$ cat src/rtl/mem_access_unit_if.sv
`default_nettype none
// +--------------------------------------------------------------------------+
// | Module   : mem_access_unit_if                                            |
// | Brief    : Single-word memory request/ready bus between MAU and memory.  |
// | Revision : 1.0                                                           |
// +--------------------------------------------------------------------------+
interface mem_access_unit_if #(
    parameter int DATA_W = 16
);
    logic              mem_req;
    logic              mem_we;
    logic [DATA_W-1:0] mem_addr;
    logic [DATA_W-1:0] mem_wdata;
    logic [DATA_W-1:0] mem_rdata;
    logic              mem_ready;

    modport master (
        output mem_req, mem_we, mem_addr, mem_wdata,
        input  mem_rdata, mem_ready
    );

    modport slave (
        input  mem_req, mem_we, mem_addr, mem_wdata,
        output mem_rdata, mem_ready
    );
endinterface
`default_nettype wire

$ cat src/rtl/mem_access_unit.sv
`default_nettype none
// +--------------------------------------------------------------------------+
// | Module   : mem_access_unit                                               |
// | Brief    : LC-3 memory access stage: MAR/MDR plus req/ready transaction. |
// | Revision : 1.0                                                           |
// +--------------------------------------------------------------------------+
module mem_access_unit #(
    parameter int DATA_W     = 16,
    parameter int WAIT_LIMIT = 15
) (
    input  logic                clk,
    input  logic                rst_n,
    input  logic [DATA_W-1:0]   Adder,
    input  logic [DATA_W-1:0]   IR,
    input  logic [DATA_W-1:0]   BUS,
    input  logic                LD_MAR,
    input  logic                MARMUX_Ctrl,
    input  logic                LD_MDR,
    input  logic                MIO_EN,
    input  logic                R_W,
    output logic [DATA_W-1:0]   MAR,
    output logic [DATA_W-1:0]   MDR,
    output logic                R,
    output logic                Err,
    output logic                Busy,
    mem_access_unit_if.master   mem
);

    localparam int C_CNT_W = $clog2(WAIT_LIMIT + 1);
    localparam logic [C_CNT_W-1:0] C_CNT_ONE = C_CNT_W'(1);
    localparam logic [C_CNT_W-1:0] C_LAST_WAIT = C_CNT_W'(WAIT_LIMIT - 1);

    localparam logic [1:0] C_IDLE = 2'd0;
    localparam logic [1:0] C_REQ  = 2'd1;
    localparam logic [1:0] C_DONE = 2'd2;

    logic [1:0]         state_q, state_d;
    logic [DATA_W-1:0]  mar_q, mar_d;
    logic [DATA_W-1:0]  mdr_q, mdr_d;
    logic [C_CNT_W-1:0] cnt_q, cnt_d;
    logic               rw_q, rw_d;
    logic               abort_q, abort_d;
    logic [DATA_W-1:0]  w_mar_src;
    logic               unused_ir_hi;

    // Trap vectors live in IR[7:0]; the upper IR bits never reach MAR.
    assign w_mar_src    = MARMUX_Ctrl ? {{(DATA_W-8){1'b0}}, IR[7:0]} : Adder;
    assign unused_ir_hi = ^IR[DATA_W-1:8];

    always_comb begin
        state_d = state_q;
        mar_d   = mar_q;
        mdr_d   = mdr_q;
        cnt_d   = cnt_q;
        rw_d    = rw_q;
        abort_d = abort_q;
        case (state_q)
            C_IDLE: begin
                if (LD_MAR) mar_d = w_mar_src;
                if (LD_MDR) mdr_d = BUS;
                if (MIO_EN) begin
                    state_d = C_REQ;
                    rw_d    = R_W;
                    cnt_d   = '0;
                    abort_d = 1'b0;
                end
            end
            C_REQ: begin
                if (mem.mem_ready) begin
                    if (!rw_q) mdr_d = mem.mem_rdata;
                    state_d = C_DONE;
                end else begin
                    // Abort once the WAIT_LIMIT-th unanswered cycle has elapsed.
                    cnt_d = cnt_q + C_CNT_ONE;
                    if (cnt_q == C_LAST_WAIT) begin
                        abort_d = 1'b1;
                        state_d = C_DONE;
                    end
                end
            end
            C_DONE:  state_d = C_IDLE;
            default: state_d = C_IDLE;
        endcase
    end

    always_ff @(posedge clk) begin
        if (!rst_n) begin
            state_q <= C_IDLE;
            mar_q   <= '0;
            mdr_q   <= '0;
            cnt_q   <= '0;
            rw_q    <= 1'b0;
            abort_q <= 1'b0;
        end else begin
            state_q <= state_d;
            mar_q   <= mar_d;
            mdr_q   <= mdr_d;
            cnt_q   <= cnt_d;
            rw_q    <= rw_d;
            abort_q <= abort_d;
        end
    end

    assign MAR           = mar_q;
    assign MDR           = mdr_q;
    assign R             = (state_q == C_DONE);
    assign Err           = (state_q == C_DONE) && abort_q;
    assign Busy          = (state_q != C_IDLE);
    assign mem.mem_req   = (state_q == C_REQ);
    assign mem.mem_we    = (state_q == C_REQ) && rw_q;
    assign mem.mem_addr  = mar_q;
    assign mem.mem_wdata = mdr_q;

endmodule
`default_nettype wire

$ cat src/flat_wrapper.sv
// flat-port wrapper written by rule: the top's interface ports become plain ports
module mem_access_unit_flat 
#(
    parameter int DATA_W     = 16,
    parameter int WAIT_LIMIT = 15
)
  (clk, rst_n, Adder, IR, BUS, LD_MAR, MARMUX_Ctrl, LD_MDR, MIO_EN, R_W, MAR, MDR, R, Err, Busy, mem_mem_req, mem_mem_we, mem_mem_addr, mem_mem_wdata, mem_mem_rdata, mem_mem_ready);
  mem_access_unit_if #(.DATA_W(DATA_W)) mem_i ();
  input  logic clk;
  input  logic rst_n;
  input  logic [DATA_W-1:0] Adder;
  input  logic [DATA_W-1:0] IR;
  input  logic [DATA_W-1:0] BUS;
  input  logic LD_MAR;
  input  logic MARMUX_Ctrl;
  input  logic LD_MDR;
  input  logic MIO_EN;
  input  logic R_W;
  output logic [DATA_W-1:0] MAR;
  output logic [DATA_W-1:0] MDR;
  output logic R;
  output logic Err;
  output logic Busy;
  output wire logic [$bits(mem_i.mem_req)-1:0] mem_mem_req;
  output wire logic [$bits(mem_i.mem_we)-1:0] mem_mem_we;
  output wire logic [$bits(mem_i.mem_addr)-1:0] mem_mem_addr;
  output wire logic [$bits(mem_i.mem_wdata)-1:0] mem_mem_wdata;
  input wire logic [$bits(mem_i.mem_rdata)-1:0] mem_mem_rdata;
  input wire logic [$bits(mem_i.mem_ready)-1:0] mem_mem_ready;
  assign mem_mem_req = mem_i.mem_req;
  assign mem_mem_we = mem_i.mem_we;
  assign mem_mem_addr = mem_i.mem_addr;
  assign mem_mem_wdata = mem_i.mem_wdata;
  assign mem_i.mem_rdata = mem_mem_rdata;
  assign mem_i.mem_ready = mem_mem_ready;
  mem_access_unit #(.DATA_W(DATA_W), .WAIT_LIMIT(WAIT_LIMIT)) u_core (.clk(clk), .rst_n(rst_n), .Adder(Adder), .IR(IR), .BUS(BUS), .LD_MAR(LD_MAR), .MARMUX_Ctrl(MARMUX_Ctrl), .LD_MDR(LD_MDR), .MIO_EN(MIO_EN), .R_W(R_W), .MAR(MAR), .MDR(MDR), .R(R), .Err(Err), .Busy(Busy), .mem(mem_i));
endmodule
$ cat config.mk
export PLATFORM = asap7
export DESIGN_NAME = mem_access_unit_flat
export DESIGN_NICKNAME = d
export VERILOG_FILES = /design/src/rtl/mem_access_unit_if.sv /design/src/rtl/mem_access_unit.sv /design/src/flat_wrapper.sv
export SDC_FILE = /design/constraint.sdc
export NUM_CORES = 1
export LEC_CHECK = 0
export BUFFER_PORTS_ARGS = -buffer_cell BUFx2_ASAP7_75t_R
export CAP_MARGIN = 20
export CORE_UTILIZATION = 46
export CORNER = TC
export DETAILED_ROUTE_END_ITERATION = 10
export GPL_ROUTABILITY_DRIVEN = 0
export PLACE_DENSITY = 0.83
export SYNTH_ARGS = -nofsm -noshare
export SYNTH_HDL_FRONTEND = slang
export SYNTH_SLANG_ARGS = --single-unit
$ cat constraint.sdc
# times in ps, capacitances in fF
create_clock -name clk -period 255 [get_ports clk]
set_input_delay 51 -clock clk [delete_from_list [all_inputs] [get_ports clk]]
set_output_delay 51 -clock clk [all_outputs]
set_load 1 [all_outputs]
==> impl.org, run 1 <==
** Worst setup path
- Highest fanout seen on the critical path :: 7
- The worst setup path is captured at a primary output.
- In this design, the stage delay of the slowest critical-path cell is 87 ps.
- Type of the worst setup path :: reg -> out
- Walking the worst path, the cells encountered are NAND2x2 -> NOR2x1 -> BUFx3.
- For the worst setup path, the data arrival time is 203 ps.
- At the worst endpoint, the required time is between 200 and 250 ps.
- The slowest stage of the critical path belongs to the cell DFFHQNx2_ASAP7_75t_R.
- STA classifies the critical path startpoint as a flop.

** Die
- DIE HEIGHT :: 10.4 µm
- Num ports :: 141
- The die covers 107 µm².
- Initial standard-cell utilization of the core :: 47.7%
- Horiz. Die Dim :: between 10 and 15 µm
- Placement row count :: 30
- Core Footprint :: 67.4 µm²

** Detailed routing
- Number of DRC markers in iteration 0 :: 109
- Vias :: about 2600
- For this run, design rule violations remaining after detail routing come to 0.
- Once detail routing completed, the nets flagged for antenna violations numbered 0.
- 1st-pass router iterations :: 4
- DR vias/cell :: 5.82
- Routed WL :: 715 µm
- Dividing the detail-routed wire length by the instance count gives 1.59 µm.

** STA
- The count of final max-slew check failures came to 0.
- For the final database, setup skew stands at 4.81 ps.
- Based on the critical path, the design can be clocked at up to 3940 MHz.
- Subtracting the final worst setup slack from the clock period gives approximately 250 ps.
- Transition time at the pin with the least slew margin :: about 110 ps
- Unrepaired setup endpoints after global routing :: yes
- Final Hold Vio Count :: 0
- Crit share post-route :: 99.6%
- The worst pin sits at a relative slew slack of 66.1%.
- Hold is met by 24.5 ps.
- Setup TNS Final :: 0 ps
- Final number of setup-violating endpoints :: 0

** Layout
- At the end of the flow, the number of nets in the layout was 462.
- Cells with a size suffix above 1 make up 58.1% of the layout.
- The repair_antennas step left the layout with diodes totalling 0.
- Summing all flip-flop and latch instances after layout gives 11.7 µm².
- Compared with the post-synthesis result, the final layout area differs by 32.5%.
- Summing all multi-input logic gate instances after layout gives 15.1 µm².
- Final-layout fill cell count :: between 300 and 400

** Synthesis
- Largest area contributor in the netlist :: DFFHQNx1_ASAP7_75t_R
- In this run, synthesis produced a sequential element count of 40.
- Yosys cell types :: 24
- Mean area per synthesized cell :: 0.114 µm²
- Sequential cell area fraction in the yosys report :: 36.3%
- By count the netlist is led by 41 x BUFx2_ASAP7_75t_R, 40 x DFFHQNx1_ASAP7_75t_R, 38 x INVx1_ASAP7_75t_R.
- Total number of yosys warnings :: 1
- The number of nets in the synthesized netlist is 353.
- Leading cell types by total area after synthesis :: DFFHQNx1_ASAP7_75t_R 36%, OA211x2_ASAP7_75t_R 9.8%, BUFx2_ASAP7_75t_R 9.3%
- Total standard cell area after synthesis :: 32.1 µm²
- Top_reg_cell synth :: DFFHQNx1_ASAP7_75t_R
- The most common cell in the synthesized netlist is BUFx2_ASAP7_75t_R.
- Fraction of synthesis flops using an asynchronous set or reset pin :: 0%
- Gate count after technology mapping :: between 200 and 300
- Area share of the leading cell type in the synthesized netlist :: 36.3%

** Placed design
- Once detailed placement completed, the half-perimeter wirelength came to 560 µm.
- Count of buffers from port buffering :: ~130

** Clock tree
- H-Tree Level Count :: 2
- Number of hold buffers added after cts :: 0
- TritonCTS clock tree :: built
- Clock tree synthesis found a total of 40 sinks.
- Cts bufs inserted :: 5
- Root buffer cell :: BUFx2_ASAP7_75t_R
- Maximum number of buffers from clock root to sink :: 2
- Clock-pin slew was measured on the worst setup and hold paths at roughly 38 ps.
- Later-pin clock latency in the skew report :: 53 ps

** Job
- Max-Cap Viols :: 0

** Power
- Power density cells :: 11200 nW/µm²
- Max IR drop VDD :: between 2000 and 3000 µV
- Leakage component of the power :: 39.3 nW

** Global routing
- GRT Overall Usage :: under 10%
- The number of global-route vias before repair is 2648.
- Maximum number of pins on one net before global-route repair :: 33
- The total overflow left after global routing is 0.
- The first global-routing pass estimated between 1 and 1.5 mm of wire.

** Min path
- The min-delay analysis places its worst path in the category in -> reg.

** Run status
- Status :: finished, final reports clean
## per-layer routing
metal | global-route usage, % | wire, µm | up-vias
M7 | 0 | 0 | -
M6 | 0 | 0 | 0
M5 | 4.18 | 56 | 0
M4 | 4.31 | 84 | 66
M3 | 14.8 | 307 | 206
M2 | 16.9 | 266 | 1254
M1 | - | - | 1100
## critical path, delay by kind of cell (launching register included)
family / cells / cell delay, ps
DFF: 1 / 87
and+or+nand+nor: 2 / 40
buffers and inverters: 1 / 21
## sequential cells by signal, indices dropped and copies added (netlist names)
name	count
u_core.MAR	16
u_core.MDR	16
u_core.abort_q	1
u_core.cnt_q	4
u_core.rw_q	1
u_core.state_q	2
## report_power, final
| part | switching, W | total [W] | leakage, nW | internal [W] |
|---|---|---|---|---|
| clock network | 0.0000607 | 0.000121 | 1.09 | 0.0000598 |
| registers | 0.00000967 | 0.000214 | 9.09 | 0.000204 |
| logic | 0.0000602 | 0.000142 | 29.1 | 0.0000815 |
| total | 0.000131 | 0.000476 | 39.3 | 0.000345 |
## final timing paths
check / end / start / cells past startpoint / slack [ps]
max: mem_mem_we / u_core.state_q[1] / 3 / 1
min: u_core.rw_q / R_W / 2 / 24
max reg2reg: u_core.MDR[11] / u_core.state_q[1] / 6 / 10
min reg2reg: u_core.abort_q / u_core.abort_q / 2 / 66
## kinds of logic (layout without fill, tap and decap cells)
group / after synthesis / in the layout / share of synthesized area (%)
simple gates: 87 / 87 / 24.1
buf+inv: 87 / 197 / 17.0
compound gates: 65 / 65 / 21.7
flops: 40 / 40 / 36.3
xor+xnor: 2 / 2 / 0.998
## timing repair
item / CTS / global route
setup buffers: 6 / 4
pin swaps: 2 / 1
gates resized for setup: 6 / 2
endpoints found under the setup margin: 5 / 10
## area by class of cell
| class | instances | share of cell area (%) |
|---|---|---|
| clock buffers | 8 | 2.09 |
| inverters | 41 | 4.38 |
| flip-flops and latches | 40 | 27.5 |
| repair buffers | 148 | 26.5 |
| multi-input cells | 154 | 35.4 |
| well taps | 60 | 4.11 |
## placed cells by master (no fill, tap or decap), types with 10 or more instances in the layout
master and n:
INVx1_ASAP7_75t_R 37, NOR2x1_ASAP7_75t_R 10, BUFx2_ASAP7_75t_R 134, BUFx3_ASAP7_75t_R 16, AND2x2_ASAP7_75t_R 13, OR2x2_ASAP7_75t_R 10
DFFHQNx1_ASAP7_75t_R 38, OA211x2_ASAP7_75t_R 27, AND3x1_ASAP7_75t_R 27, AO21x1_ASAP7_75t_R 24, NAND2x1_ASAP7_75t_R 21
## metrics by stage
| stage | instances | cell area, µm² | setup WS, ps | total power [W] | utilization (%) |
|---|---|---|---|---|---|
| 2_1_floorplan | 281 | 32.1 | 30.7 | 0.000318 | - |
| 3_3_place_gp | 433 | 40.6 | 16.8 | 0.000356 | 60.2 |
| 3_5_place_dp | 433 | 40.6 | 13.7 | 0.000357 | 60.2 |
| 4_1_cts | 447 | 42.2 | -1.44 | 0.000475 | 62.6 |
| 5_1_grt | 451 | 42.6 | -7.02 | 0.000490 | 63.2 |
| 6_report | 451 | 42.6 | 1.13 | 0.000476 | 63.2 |
(Power assumes the default switching activity.)
==> run 2: changes to the inputs <==
Settings changed: CORE_ASPECT_RATIO set to 0.6.
==> run 2 against run 1 <==
Against the previous run: via count is 2.9% higher; critical endpoint is now Err; sequential cell count is the same; sequential share of layout area shrank 0.14 points; global-route usage increased by 0.17 points; count of clock-buffer cells in the layout did not move; largest power group unchanged; design area is 0.51% higher; sequential power about the same; utilization is 0.92 points higher; die area up 1.0%; fmax rose by 0.36%; wire length up 4.2%; worst setup slack better by 0.91 ps.
==> impl.org, run 2 (synthesis gave the netlist of run 1 again) <==
** Placed design
- Buffers placed on the I/O ports in this run total 132.
- Final HPWL DP :: between 500 and 600 µm

** Detailed routing
- DRC :: 0
- The detailed router finished its first iteration with 46 violations.
- 1st-pass router iterations :: 3
- Vias :: 2703
- DR vias/cell :: 6.14
- After detailed routing, the average wire length per cell comes to 1.69 µm.
- After detailed routing, the total wire length is 745 µm.
- The detail route stage leaves a number of antenna-violating nets equal to 0.

** Die
- In this run the count of I/O pins placed on the die edge is 141.
- For this configuration, the core starts out at a cell density of about half.
- The floorplan step defined a core boundary enclosing 66.7 µm².
- Horiz. Die Dim :: roughly 13 µm
- Placement row count :: 23
- The die is 8.48 µm tall.
- Die footprint :: 108 µm²

** Power
- P_int :: 0.000363 W
- Leakage component of the power :: 40.7 nW
- Power spread over the standard cell area amounts to ~12000 nW/µm².
- In this run, flip-flops and latches consume 43.1% of the power.
- Overall power consumption :: ~0.0005 W
- Max IR drop VDD :: 7670 µV
- The clock network burns 27.6% of the power.
- Net switching is between 20% and 30% of the power.
- Share of power burned in combinational logic :: 29.3%
- For this design the total switching power over the nets is approximately 0.00013 W.

** Layout
- Of the cells placed in the final design, the portion with a size suffix greater than 1 is 58.4%.
- Synth-to-Final Area Change :: 33.2%
- Most used cells in the layout excluding fill and tap cells :: 128 x BUFx2_ASAP7_75t_R, 38 x DFFHQNx1_ASAP7_75t_R, 37 x INVx1_ASAP7_75t_R, 27 x AND3x1_ASAP7_75t_R, 27 x OA211x2_ASAP7_75t_R
- Post-layout net count :: 465
- Final antenna diode count :: 0
- The library cell used most frequently in the layout, excluding fill and tap cells, is BUFx2_ASAP7_75t_R.

** Min path
- Worst hold endpoint :: u_core.rw_q
- Worst hold path class :: in -> reg
- The worst hold path passes through 2 cells.
- The worst hold path begins at R_W.

** Global routing
- GRT Overall Usage :: just over 8%
- Maximum number of pins on one net before global-route repair :: 33
- The number of global-route vias before repair is 2647.
- The first global-routing pass estimated 1.16 mm of wire.
- Summed over all layers, the global routing overflow is 0.

** Clock tree
- Counting along the longest clock path gives a buffer depth of 2.
- The later pin in the worst-skew pair is clocked with a latency of around 56 ps.
- Clock-pin slew was measured on the worst setup and hold paths at 24 ps.
- Clock tree synthesis selected as its root buffer the cell BUFx4_ASAP7_75t_R.
- TritonCTS built the clock tree.
- H-Tree Level Count :: 2
- CTS Sinks :: 40
- Hold repair after CTS inserted 0 buffers.
- TritonCTS created 5 clock buffers.

** Worst setup path
- Source of the worst register-to-register timing path :: u_core.state_q[0]
- Required time of the critical path :: 204 ps
- Highest fanout seen on the critical path :: 4
- In this run the critical register-to-register path is captured at u_core.cnt_q[1].
- The worst setup path is of the reg -> out kind.
- Cell with the largest stage delay on the worst path :: DFFHQNx2_ASAP7_75t_R
- Critical path's largest stage delay :: 70 ps
- The signal on the critical path passes through BUFx6f -> INVx4 -> AND3x1 -> BUFx3.
- STA puts the critical path data arrival time at about 200 ps.
- Crit. End Element :: primary output
- Number of cells on the worst reg-to-reg path :: 7
- Kind of start point of the critical path :: flop
- For flop-to-flop paths, the worst setup slack is approximately 6.6 ps.

** STA
- The total count of hold-check failures in the final report was 0.
- For the pin with the worst max-slew slack, the measured transition is 63.5 ps.
- Worst relative slew slack :: 80.1%
- Max Freq :: 3950 MHz
- Final hold analysis gives a worst-case slack of 25.1 ps.
- Unrepaired setup endpoints after global routing :: yes
- Time the worst path needs with I/O delays and setup :: 253 ps
- Clock Skews :: 3.35 ps
- Setup violations remaining at the end of the flow were counted as 0.
- Crit share post-route :: 99.2%
- Final slew viol count :: 0

** Run status
- Status :: finished, final reports clean

** Job
- The tool flagged a number of max-cap violations equal to 0.
==> run 2: final cells by class <==
type                       instances  area (µm²)
multi-input combinational        154        15.0
timing repair buffer             151        11.8
inverter                          41        1.90
tap                               46        1.34
sequential                        40        11.7
clock buffer                       8        1.04
fill                             347        23.9
==> run 2: worst max path at each step <==
stage,from,end,depth (start not counted)
global placement,u_core.state_q[0],u_core.cnt_q[1],5
CTS,u_core.state_q[0],Busy,4
global route,u_core.state_q[1],mem_mem_we,4
floorplan,u_core.state_q[1],u_core.MDR[10],5
finish,u_core.state_q[1],Err,4
detailed placement,u_core.state_q[0],u_core.cnt_q[1],5
==> run 2: repair_timing <==
item                       CTS  global route
setup buffers                6             5
pin swaps                    1             2
gates resized for setup      3            13
setup endpoints to repair    5            18
==> run 2: worst max-delay path: cells and delay by family (launching register included) <==
family,cells,cell delay (ps)
buffers and inverters,3,51
flip-flops,1,70
AND/OR/NAND/NOR,1,24
==> run 2: power by group through the flow <==
stage	Combinational, W	Clock [W]	Sequential [W]
global route	0.000152	0.000143	0.000214
finish	0.000145	0.000137	0.000213
detailed placement	0.000137	0	0.000221
floorplan	0.0000985	0	0.000220
CTS	0.000141	0.000137	0.000213
global placement	0.000136	0	0.000221
==> run 2: through the flow <==
| step | utilization (%) | area, µm² | TNS [ps] | instances | setup WS [ps] |
|---|---|---|---|---|---|
| after floorplan | - | 32.1 | 0 | 281 | 30.7 |
| after global placement | 60.4 | 40.3 | 0 | 421 | 23.7 |
| after detailed placement | 60.4 | 40.3 | 0 | 421 | 21.4 |
| after CTS | 62.9 | 42.0 | -3.78 | 435 | -1.90 |
| after global routing | 64.1 | 42.8 | -16.7 | 440 | -5.31 |
| final | 64.1 | 42.8 | 0 | 440 | 2.04 |
==> run 2: per-layer routing <==
metal / share of wire, % / global-route usage [%] / up-vias / wire length [µm]
M1: - / - / 1106 / -
M3: 38 / 14.1 / 177 / 284
M7: 0 / 0 / - / 0
M5: 11 / 4.78 / 0 / 80
M4: 12 / 4.57 / 83 / 87
M2: 39 / 17.7 / 1337 / 293
M6: 0 / 0 / 0 / 0
==> run 3: changes to the inputs <==
Settings changed: ABC_CLOCK_PERIOD_IN_PS set to 255, REMOVE_ABC_BUFFERS set to 1.
==> run 3 against run 2 <==
Against the previous run: design area is 2.1% lower; clock skew is 0.60 ps higher; fmax is 0.17% lower; sequential share of layout area is 0.58 points higher; critical path depth is 1 lower; critical endpoint unchanged; highest routed layer unchanged.
==> impl.org, run 3 (synthesis gave the netlist of run 1 again) <==
** Global routing
- Entering global routing, the biggest net connects 33 pins.
- The first global-routing pass estimated between 1 and 1.5 mm of wire.
- The number of global-route vias before repair is between 2000 and 3000.
- The total overflow left after global routing is 0.
- GRT Overall Usage :: 8.08%

** Clock tree
- Maximum number of buffers from clock root to sink :: 2
- Counting every sink on the clock net gives 40.
- Root buffer cell :: BUFx4_ASAP7_75t_R
- TritonCTS clock tree :: built
- Cts bufs inserted :: 5
- Clock transition at the register clock pins on the worst setup and hold paths after CTS :: 25 ps
- Hold repair after CTS inserted 0 buffers.
- The clock reaches the later pin of the worst-skew pair after 56 ps.
- H-Tree Level Count :: 2

** Power
- Overall power consumption :: 0.000489 W
- Switching portion of total power :: 26.6%
- Share of power burned in combinational logic :: approximately 29%
- Power density cells :: 11700 nW/µm²
- Max IR drop VDD :: 6870 µV
- Part of the power in registers :: 43.7%
- For this design the total switching power over the nets is 0.000130 W.
- Leakage component of the power :: between 30 and 40 nW
- Proportion of power drawn by the clock network :: 27.7%
- P_int :: 0.000359 W

** Layout
- In the layout the commonest cells are 130 x BUFx2_ASAP7_75t_R, 38 x INVx1_ASAP7_75t_R, 38 x DFFHQNx1_ASAP7_75t_R, 27 x AND3x1_ASAP7_75t_R, 27 x OA211x2_ASAP7_75t_R.
- Compared with the post-synthesis result, the final layout area differs by 30.4%.
- Final-layout fill cell count :: between 300 and 400
- Post-layout net count :: 457
- Fin cells :: 432
- The repair_antennas step left the layout with diodes totalling 0.
- Fin util :: 62.8%
- Proportion of layout cells with a drive suffix above 1 :: 57.3%
- Leaving out fill and tap cells, the most frequent cell in the layout is BUFx2_ASAP7_75t_R.

** Detailed routing
- 1st-pass router iterations :: 2
- Wires add up to between 700 and 800 µm.
- The detail route stage leaves a number of antenna-violating nets equal to 0.
- Detail-routed net length per standard cell :: roughly 1.7 µm
- For this run, design rule violations remaining after detail routing come to 0.
- Sum of M3 wire segment lengths after detailed routing :: ~280 µm
- Dividing the detail-routed via count by the number of cells gives 6.22.
- M4 layer wire length in the routed design :: 105 µm
- Number of DRC markers in iteration 0 :: 31
- For this block, wires on M2 add up to 281 µm.
- Across all layers, the routed design uses 2685 vias.

** STA
- Final hold analysis gives a worst-case slack of 23.4 ps.
- After layout, the worst path uses 99.4% of the clock period.
- Final Hold Vio Count :: 0
- Setup repair after global routing could not meet its margin everywhere.
- For the pin with the worst max-slew slack, the measured transition is 109 ps.
- Clock Skews :: 3.96 ps
- Timing would allow up to a little under 4000 MHz.
- Final number of setup-violating endpoints :: 0
- The count of final max-slew check failures came to 0.
- Time the worst path needs with I/O delays and setup :: 253 ps
- Headroom to the max-slew limit came out at 66.0%.

** Die
- Placement row count :: 23
- Core Footprint :: 66.7 µm²
- The floorplan step set the die width to 12.8 µm.
- In this run the count of I/O pins placed on the die edge is 141.
- DIE HEIGHT :: 8.48 µm
- Die footprint :: 108 µm²
- Once the floorplan was initialized, standard cells occupied 48.2% of the core.

** Worst setup path
- Crit. End Element :: primary output
- Endpoint of the worst-slack reg-to-reg timing path :: u_core.cnt_q[1]
- Type of the worst setup path :: reg -> out
- The worst setup path is launched from a flop.
- Highest fanout seen on the critical path :: 6
- Source of the worst register-to-register timing path :: u_core.state_q[0]
- Reg-to-reg setup timing slack :: between 5 and 6 ps
- Number of cells on the worst reg-to-reg path :: 6
- CP Data Arrival Time :: 202 ps
- For the worst setup path, the data required time is 204 ps.

** Min path
- Counting instances, the worst hold path has a depth of 2.
- Worst hold path class :: in -> reg
- Worst hold endpoint :: u_core.rw_q
- The worst hold path begins at R_W.

** Placed design
- Final HPWL DP :: 574 µm
- Buffers placed on the I/O ports in this run total 132.
- Including well taps, the total number of placed cells is 418.

** Run status
- The run finished with clean final reports.

** Job
- Max-Cap Viols :: 0
==> run 3: cell count changes in the layout (fill, tap and decap cells not counted), sizes merged <==
cell | previous run | this run
BUF | 159 | 151
==> run 3: final cells by class <==
class                           instances  area [µm²]  share of cell area (%)
Inverter                               41        1.85                    4.42
Multi-Input combinational cell        154        15.1                    36.0
Timing Repair Buffer                  143        10.9                    26.0
Sequential cell                        40        11.7                    27.9
Clock buffer                            8        1.04                    2.47
Tap cell                               46        1.34                    3.20
==> run 3: timing repair <==
item	CTS	global route
endpoints found under the hold margin	0	0
resized for setup	3	3
pin swaps	2	1
endpoints found under the setup margin	5	2
cloned	0	0
setup buffers	4	2
==> run 3: worst max-delay path: stages (launching register included) <==
cell	delay [ps]
DFFHQNx2_ASAP7_75t_R	81
INVx2_ASAP7_75t_R	21
AND3x1_ASAP7_75t_R	27
BUFx3_ASAP7_75t_R	18
==> run 3: how the worst max path moves through the flow <==
stage          slack (ps)  depth (start not counted)               from       endpoint
5_1_grt                -4                          3  u_core.state_q[1]            Err
3_3_place_gp           17                          4  u_core.state_q[0]     mem_mem_we
4_1_cts              -0.5                          3  u_core.state_q[1]           Busy
3_5_place_dp           15                          4  u_core.state_q[0]     mem_mem_we
2_1_floorplan         -58                          3  u_core.state_q[1]  u_core.MAR[0]
6_report                2                          3  u_core.state_q[1]            Err
==> run 3: per-layer routing <==
| layer | GRT usage, % | part of all wire (%) |
|---|---|---|
| M7 | 0 | 0 |
| M6 | 0 | 0 |
| M5 | 3.24 | 7.4 |
| M4 | 4.94 | 15 |
| M3 | 14.4 | 39 |
| M2 | 17.3 | 39 |
==> run 3: power by group through the flow <==
stage / clock [W] / sequential [W] / combinational (W)
global route: 0.000143 / 0.000215 / 0.000148
CTS: 0.000137 / 0.000214 / 0.000139
floorplan: 0 / 0.000222 / 0.0000761
detailed placement: 0 / 0.000222 / 0.000136
global placement: 0 / 0.000222 / 0.000134
finish: 0.000135 / 0.000214 / 0.000140
==> run 3: per-stage QoR <==
step	worst slack [ps]	TNS, ps	area (µm²)
2_1_floorplan	-57.5	-1281	28.5
3_3_place_gp	16.8	0	40.1
3_5_place_dp	14.7	0	40.1
4_1_cts	-0.540	-0.540	41.6
5_1_grt	-4.33	-4.33	41.9
6_report	1.61	0	41.9
